**config.mk**
```make
export PLATFORM = ihp-sg13g2
export DESIGN_NAME = and_mask_pipe
export DESIGN_NICKNAME = d
export VERILOG_FILES = /design/src/rtl/hack_pkg.sv /design/src/rtl/sync_fifo.sv /design/src/rtl/and_mask_pipe.sv
export SDC_FILE = /design/constraint.sdc
export NUM_CORES = 1
export LEC_CHECK = 0
export BUFFER_PORTS_ARGS = -buffer_cell sg13g2_buf_2
export CAP_MARGIN = 20
export CORE_UTILIZATION = 50
export CTS_BUF_LIST = sg13g2_buf_8
export CTS_CLUSTER_SIZE = 4
export DETAILED_ROUTE_END_ITERATION = 6
export GPL_ROUTABILITY_DRIVEN = 0
export GPL_TIMING_DRIVEN = 0
export HOLD_SLACK_MARGIN = 0.06
export PLACE_DENSITY = 0.71
export SLEW_MARGIN = 10
export SYNTH_ARGS = -nofsm -noshare
export SYNTH_HDL_FRONTEND = slang
export SYNTH_SLANG_ARGS = --single-unit
```
**constraint.sdc**
```tcl
create_clock -name clk -period 3.06 [get_ports clk]
set_input_delay 0.612 -clock clk [delete_from_list [all_inputs] [get_ports clk]]
set_output_delay 0.612 -clock clk [all_outputs]
set_load 0.01 [all_outputs]
```
**src/rtl/hack_pkg.sv**
```systemverilog
// Shared mode encodings and the per-lane operation used by the mask pipe.
package hack_pkg;

  typedef enum logic [1:0] {
    MODE_AND  = 2'b00,
    MODE_OR   = 2'b01,
    MODE_XOR  = 2'b10,
    MODE_PASS = 2'b11
  } mode_e;

  function automatic logic lane_op(input logic x, input logic g, input mode_e m);
    logic r;
    case (m)
      MODE_AND: r = x & g;
      MODE_OR:  r = x | g;
      MODE_XOR: r = x ^ g;
      default:  r = x;
    endcase
    return r;
  endfunction

endpackage

```
**src/rtl/sync_fifo.sv**
```systemverilog
// Single-clock FIFO with occupancy count, synchronous flush and async reset.
// Storage is never reset; the head reads as zero whenever the FIFO is empty.
module sync_fifo #(
  parameter int WIDTH = 16,
  parameter int DEPTH = 4
) (
  input  logic                     clk,
  input  logic                     reset,
  input  logic                     flush,
  input  logic                     push,
  input  logic                     pop,
  input  logic [WIDTH-1:0]         wr_data,
  output logic [WIDTH-1:0]         rd_data,
  output logic [$clog2(DEPTH):0]   count,
  output logic                     full,
  output logic                     empty
);

  localparam int AW = $clog2(DEPTH);
  localparam int CW = $clog2(DEPTH) + 1;

  logic [WIDTH-1:0] mem [DEPTH];
  logic [AW-1:0]    wr_ptr_reg;
  logic [AW-1:0]    rd_ptr_reg;
  logic [CW-1:0]    count_reg;
  logic             do_push;
  logic             do_pop;

  assign full    = (count_reg == CW'(DEPTH));
  assign empty   = (count_reg == '0);
  // A flush cycle swallows any push or pop presented alongside it.
  assign do_push = push && !full && !flush;
  assign do_pop  = pop && !empty && !flush;

  always_ff @(posedge clk or posedge reset) begin
    if (reset) begin
      wr_ptr_reg <= '0;
      rd_ptr_reg <= '0;
      count_reg  <= '0;
    end else if (flush) begin
      wr_ptr_reg <= '0;
      rd_ptr_reg <= '0;
      count_reg  <= '0;
    end else begin
      if (do_push) wr_ptr_reg <= wr_ptr_reg + 1'b1;
      if (do_pop)  rd_ptr_reg <= rd_ptr_reg + 1'b1;
      case ({do_push, do_pop})
        2'b10:   count_reg <= count_reg + 1'b1;
        2'b01:   count_reg <= count_reg - 1'b1;
        default: count_reg <= count_reg;
      endcase
    end
  end

  always_ff @(posedge clk) begin
    if (do_push) mem[wr_ptr_reg] <= wr_data;
  end

  assign rd_data = empty ? '0 : mem[rd_ptr_reg];
  assign count   = count_reg;

endmodule

```
**src/rtl/and_mask_pipe.sv**
```systemverilog
// Applies a broadcast gate bit to every lane of a word (AND/OR/XOR/PASS)
// and queues the results in a small output buffer with valid/ready handshakes.
module and_mask_pipe #(
  parameter int WIDTH = 16,
  parameter int DEPTH = 4
) (
  input  logic                   clk,
  input  logic                   reset,
  input  logic [WIDTH-1:0]       a,
  input  logic                   b,
  input  logic [1:0]             mode,
  input  logic                   in_valid,
  output logic                   in_ready,
  output logic [WIDTH-1:0]       out_data,
  output logic                   out_valid,
  input  logic                   out_ready,
  input  logic                   flush,
  output logic [$clog2(DEPTH):0] count
);

  import hack_pkg::*;

  logic [WIDTH-1:0] result;
  logic             full;
  logic             empty;

  generate
    for (genvar gi = 0; gi < WIDTH; gi++) begin : g_lane
      assign result[gi] = lane_op(a[gi], b, mode_e'(mode));
    end
  endgenerate

  sync_fifo #(
    .WIDTH (WIDTH),
    .DEPTH (DEPTH)
  ) u_fifo (
    .clk     (clk),
    .reset   (reset),
    .flush   (flush),
    .push    (in_valid),
    .pop     (out_ready),
    .wr_data (result),
    .rd_data (out_data),
    .count   (count),
    .full    (full),
    .empty   (empty)
  );

  // No pass-through: a full buffer refuses input even while it is draining.
  assign in_ready  = !full;
  assign out_valid = !empty;

endmodule

```
==> run summary, run 1 <==
gr ovfl total - 0
hold_ws - 0.315 ns
NumNets Final - 474
Top FF cell, synth - dfrbpq_1
Die Ht - 154 um
Power Density - 327 nW/um^2
Antenna diodes - 0
Starting Density - 0.510
Final Cell Area - 8490 sq um
post-DP HPWL - 9310 um
crit path launch type - register
wire length per cell - 27.2 um
Setup Viol. Count Final - 0
cell family with most CP delay - buffers and inverters
post-synthesis cell count - 306
Fin Setup TNS - 0 ns
antenna violations before repair - 0
Pins Over Slew Limit - 0
worst path bufs/invs - 5
max-cap violation count - 0
max FFs per register - 64
drt drc - 0
Tap Cells - 0
Tcrit/Tclk final - 0.818
Relative slew margins - 0.836
worst hold endpoint - u_fifo.mem[0][3]
Netlist Area Pre-Place - 7050 sq um
final worst slack - 0.556 ns
Crit. End Element - primary output
setup slack, reg-to-reg - 1.41 ns
Seq/Total Area, Yosys - 0.493
drt total wl - 12400 um
Cell variety after synth - 33
largest net degree at the start of global routing - 17
Ys Warns - 1
violated checks - max-fanout violations
clk slew on worst S/H paths - 0.03 ns
Hold Buf Count CTS - 0
H-tree depth - 4
fin cells - 457
Placed Cells incl. Taps - 431
cts bufs inserted - 17
number of global-route vias before repair - 2781
pre-CTS setup slack - 0.765 ns
path depth of the worst reg2reg path - 7
TritonCTS clock tree - done
leakage power - 387 nW
origin of the critical flop-to-flop path - u_fifo.rd_ptr_reg[0]
Placement Cell Area - 8040 sq um
Vias/cell - 5.75
hold path depth - 1
post-route clock skew - 0.00459 ns
critical-path cell list - buf_4 -> buf_1 -> buf_4 -> buf_1 -> mux4_1 -> and2_1 -> buf_2
final core occ - 0.613
# resized after CTS - 0
max-fanout violation count - 1
status - finished, violations left
drt pass-1 iters - 4
Site Rows - 31
CTS Root Cell - buf_8
Worst Min Path Start - u_fifo.mem[0][3]
worst-margin pin slew - 0.410 ns
WP data arrival - 1.89 ns
CP Class - reg -> out
drt first-iter violations - 129
Worst-Skew Late Latency - 0.23 ns
Slowest cell on crit path - buf_1
Hold Vio Cnt, Final - 0
Final ANT Viol Nets - 0
Hold WC Path Type - reg -> reg
share of cells above drive strength 1 - 0.245
die area - 23600 sq um
FF+latch count, synth - 71
Layout area overhead - 20.3%
most common cell after layout, fill and taps aside - dfrbpq_1
Global Route Usage Sum - 0.0757
CP max FO - 8
Placeable Area - 13800 sq um
CTS sink cnt - 71
total power - 2.78 mW
die width - 154 um
Filler cells - 714
# port buffers - 42
clk buf depth - 2
io pins - 45
unrepaired setup endpoints after global routing - no
VDD IR max - 0.00417 V
CP max stage delay - 0.35 ns
first-pass GRT wire length - 19600 um
post-CTS setup buffers - 0
vias - 2630
Fmax achieved - 399 MHz
Critical R2R Capture - u_fifo.rd_ptr_reg[1]
min Tclk post-route - 2.50 ns
commonest non-fill, non-tap cells in the layout - dfrbpq_1 (71), tiehi (64), mux2_1 (52)
Post-Synthesis Mean Instance Area - 23.1 sq um
CP required - 2.45 ns
-- worst max path at each step --
stage                     slack (ns)           end            startpoint  cells past startpoint
after CTS                       0.51  out_data[13]  u_fifo.rd_ptr_reg[0]                      7
after detailed placement        0.77  out_data[13]  u_fifo.rd_ptr_reg[0]                      7
after global routing            0.41  out_data[13]  u_fifo.rd_ptr_reg[0]                      7
after floorplan                 1.61  out_data[10]       u_fifo.count[1]                      4
after global placement          1.34  out_data[12]       u_fifo.count[1]                      5
final                           0.56  out_data[13]  u_fifo.rd_ptr_reg[0]                      7
-- power by group --
part           total, mW  internal, mW  switching [mW]
Sequential          1.70          1.61          0.0858
Combinational      0.407         0.262           0.145
Clock              0.672         0.412           0.260
Total               2.78          2.29           0.491
-- synthesized netlist by cell type (all sizes together) (2+ instances only) --
library cell,number,area share
nand2,8,0.0087
mux4,16,0.086
inv,4,0.0039
nor2,6,0.0067
nand4,2,0.0031
nor2b,2,0.0031
nand2b,3,0.0039
and2,18,0.023
mux2,64,0.17
and3,17,0.031
buf,24,0.058
nor3,21,0.043
xor2,2,0.0041
dfrbpq,71,0.49
o21ai,6,0.0077
a21oi,36,0.047
-- per-layer routing --
layer   vias to the layer above  wire length (um)  global-route usage
Metal1                     1422                 -                   -
Metal2                     1170              6940               0.197
Metal3                       38              5240               0.115
Metal5                        -                 0                   0
Metal4                        0               256                   0
-- kinds of logic after synthesis --
family,count (synthesis),share of synthesized area
AOI/OAI and AO/OA,42,0.0548
xor gates and xnor gates,3,0.00617
buffers and inverters,28,0.0617
DFF,71,0.493
muxes,80,0.254
other,1,0.00103
and+or+nand+nor,81,0.129
-- area by class of cell --
type / instances / area [sq um] / area share
repair buffers: 62 / 526 / 0.0620
clock buffers: 17 / 401 / 0.0472
plain buffers: 24 / 408 / 0.0481
multi-input cells: 206 / 3130 / 0.369
inverters: 4 / 27.2 / 0.00321
tie cells: 64 / 464 / 0.0547
clock inverters: 9 / 49.0 / 0.00577
flip-flops and latches: 71 / 3480 / 0.410
Note: power is estimated with default switching activity, not from simulation.
==> run 2, diff against run 1 <==
clock period = 2.5 ns   (was 3.06 ns; I/O delays follow)
==> run 2 against run 1 <==
Compared with the run above: the flow still finishes with violations (max-fanout violations); first-iteration DRC count up 0.78%; critical path type unchanged; sequential share of layout area about the same; clock skew about the same; combinational power up 22%; non-clock buffer count unchanged; die area is the same.
==> run summary, run 2 (synthesis results as in run 1) <==
Antenna diodes - 0
final core occ - 0.614
drt pass-1 iters - 4
CTS Root Cell - buf_8
post-route clock skew - 0.00459 ns
max FFs per register - 64
drt total wl - 12400 um
post-DP HPWL - 9310 um
wire length per cell - 27.2 um
TritonCTS clock tree - done
Tcrit/Tclk final - 0.887
crit path launch type - register
# port buffers - 42
clk buf depth - 2
Power Density - 400 nW/um^2
Vias/cell - 5.76
pre-CTS setup slack - 0.317 ns
worst-margin pin slew - 0.401 ns
worst hold endpoint - u_fifo.mem[0][3]
CP max FO - 8
Fmax achieved - 451 MHz
drt drc - 0
Relative slew margins - 0.840
CTS sink cnt - 71
path depth of the worst reg2reg path - 8
VDD IR max - 0.00511 V
unrepaired setup endpoints after global routing - no
vias - 2632
Placeable Area - 13800 sq um
CP Class - reg -> out
Worst-Skew Late Latency - 0.23 ns
NumNets Final - 474
origin of the critical flop-to-flop path - u_fifo.count[1]
CP required - 2.00 ns
Fin Setup TNS - 0 ns
most common cell after layout, fill and taps aside - dfrbpq_1
drt first-iter violations - 130
Hold Buf Count CTS - 0
die width - 154 um
Worst Min Path Start - u_fifo.mem[0][3]
Starting Density - 0.510
CP max stage delay - 0.33 ns
Site Rows - 31
Metal3 WL post-DR - 5240 um
setup slack, reg-to-reg - 0.98 ns
critical-path cell list - buf_4 -> buf_1 -> buf_4 -> buf_2 -> mux4_1 -> and2_1 -> buf_2
final worst slack - 0.282 ns
Metal4 WL - 272 um
hold path depth - 1
max-fanout violation count - 1
cts bufs inserted - 17
share of cells above drive strength 1 - 0.247
status - finished, violations left
Final ANT Viol Nets - 0
Slowest cell on crit path - buf_1
commonest non-fill, non-tap cells in the layout - dfrbpq_1 (71), tiehi (64), mux2_1 (52)
Crit. End Element - primary output
first-pass GRT wire length - 19600 um
Global Route Usage Sum - 0.0757
Setup Viol. Count Final - 0
WP data arrival - 1.72 ns
Die Ht - 154 um
min Tclk post-route - 2.22 ns
Hold Vio Cnt, Final - 0
Filler cells - 713
Pins Over Slew Limit - 0
Tap Cells - 0
Hold WC Path Type - reg -> reg
Critical R2R Capture - u_fifo.mem[1][14]
die area - 23600 sq um
# resized after CTS - 0
gr ovfl total - 0
violated checks - max-fanout violations
antenna violations before repair - 0
io pins - 45
largest net degree at the start of global routing - 17
max-cap violation count - 0
clk slew on worst S/H paths - 0.03 ns
Layout area overhead - 20.3%
post-CTS setup buffers - 0
number of global-route vias before repair - 2781
leakage power - 387 nW
Routed Metal2 length - 6910 um
H-tree depth - 4
-- run 2: changes by cell type in the layout (fill, tap and decap cells not counted) --
cell | before | now
buf_2 | 44 | 45
buf_1 | 25 | 24
-- run 2: critical path: cells and delay by family (launching register included) --
family | cells | cell delay (ns)
buffers and inverters | 5 | 0.96
flip-flops | 1 | 0.17
AND/OR/NAND/NOR | 1 | 0.09
multiplexers | 1 | 0.28
-- run 2: routing by layer --
metal   track usage  part of all wire  vias up
Metal5            0                 0        -
Metal4            0             0.022        0
Metal3        0.115              0.42       40
Metal2        0.197              0.56     1170
Metal1            -                 -     1422
-- run 2: layout make-up --
class / instances / area [sq um] / share of cell area
repair buffers: 62 / 528 / 0.0622
flip-flops and latches: 71 / 3480 / 0.410
clock buffers: 17 / 401 / 0.0472
plain buffers: 24 / 408 / 0.0481
tie cells: 64 / 464 / 0.0547
inverters: 4 / 27.2 / 0.00321
multi-input cells: 206 / 3130 / 0.369
clock inverters: 9 / 49.0 / 0.00577
-- run 2: worst max path at each step --
stage,start,end,slack [ns],cells past startpoint
final,u_fifo.rd_ptr_reg[0],out_data[13],0.28,7
after detailed placement,u_fifo.rd_ptr_reg[0],out_data[13],0.32,7
after CTS,u_fifo.rd_ptr_reg[0],out_data[13],0.06,7
after floorplan,u_fifo.count[1],out_data[10],1.16,4
after global routing,u_fifo.rd_ptr_reg[0],out_data[13],0.16,7
after global placement,u_fifo.count[1],out_data[12],0.89,5
-- run 2: per-stage QoR --
step	instance area (sq um)	std cells	hold slack, ns	power (mW)
6_report	8490	457	0.315	3.40
5_1_grt	8490	457	0.327	3.54
4_1_cts	8490	457	0.319	3.43
3_5_place_dp	8040	431	0.311	2.59
3_3_place_gp	7890	411	0.308	2.56
2_1_floorplan	7510	369	0.299	2.44
-- run 2: power breakdown --
group	switching [mW]	internal, mW
combinational	0.178	0.320
clock	0.318	0.505
sequential	0.105	1.97
total	0.601	2.80
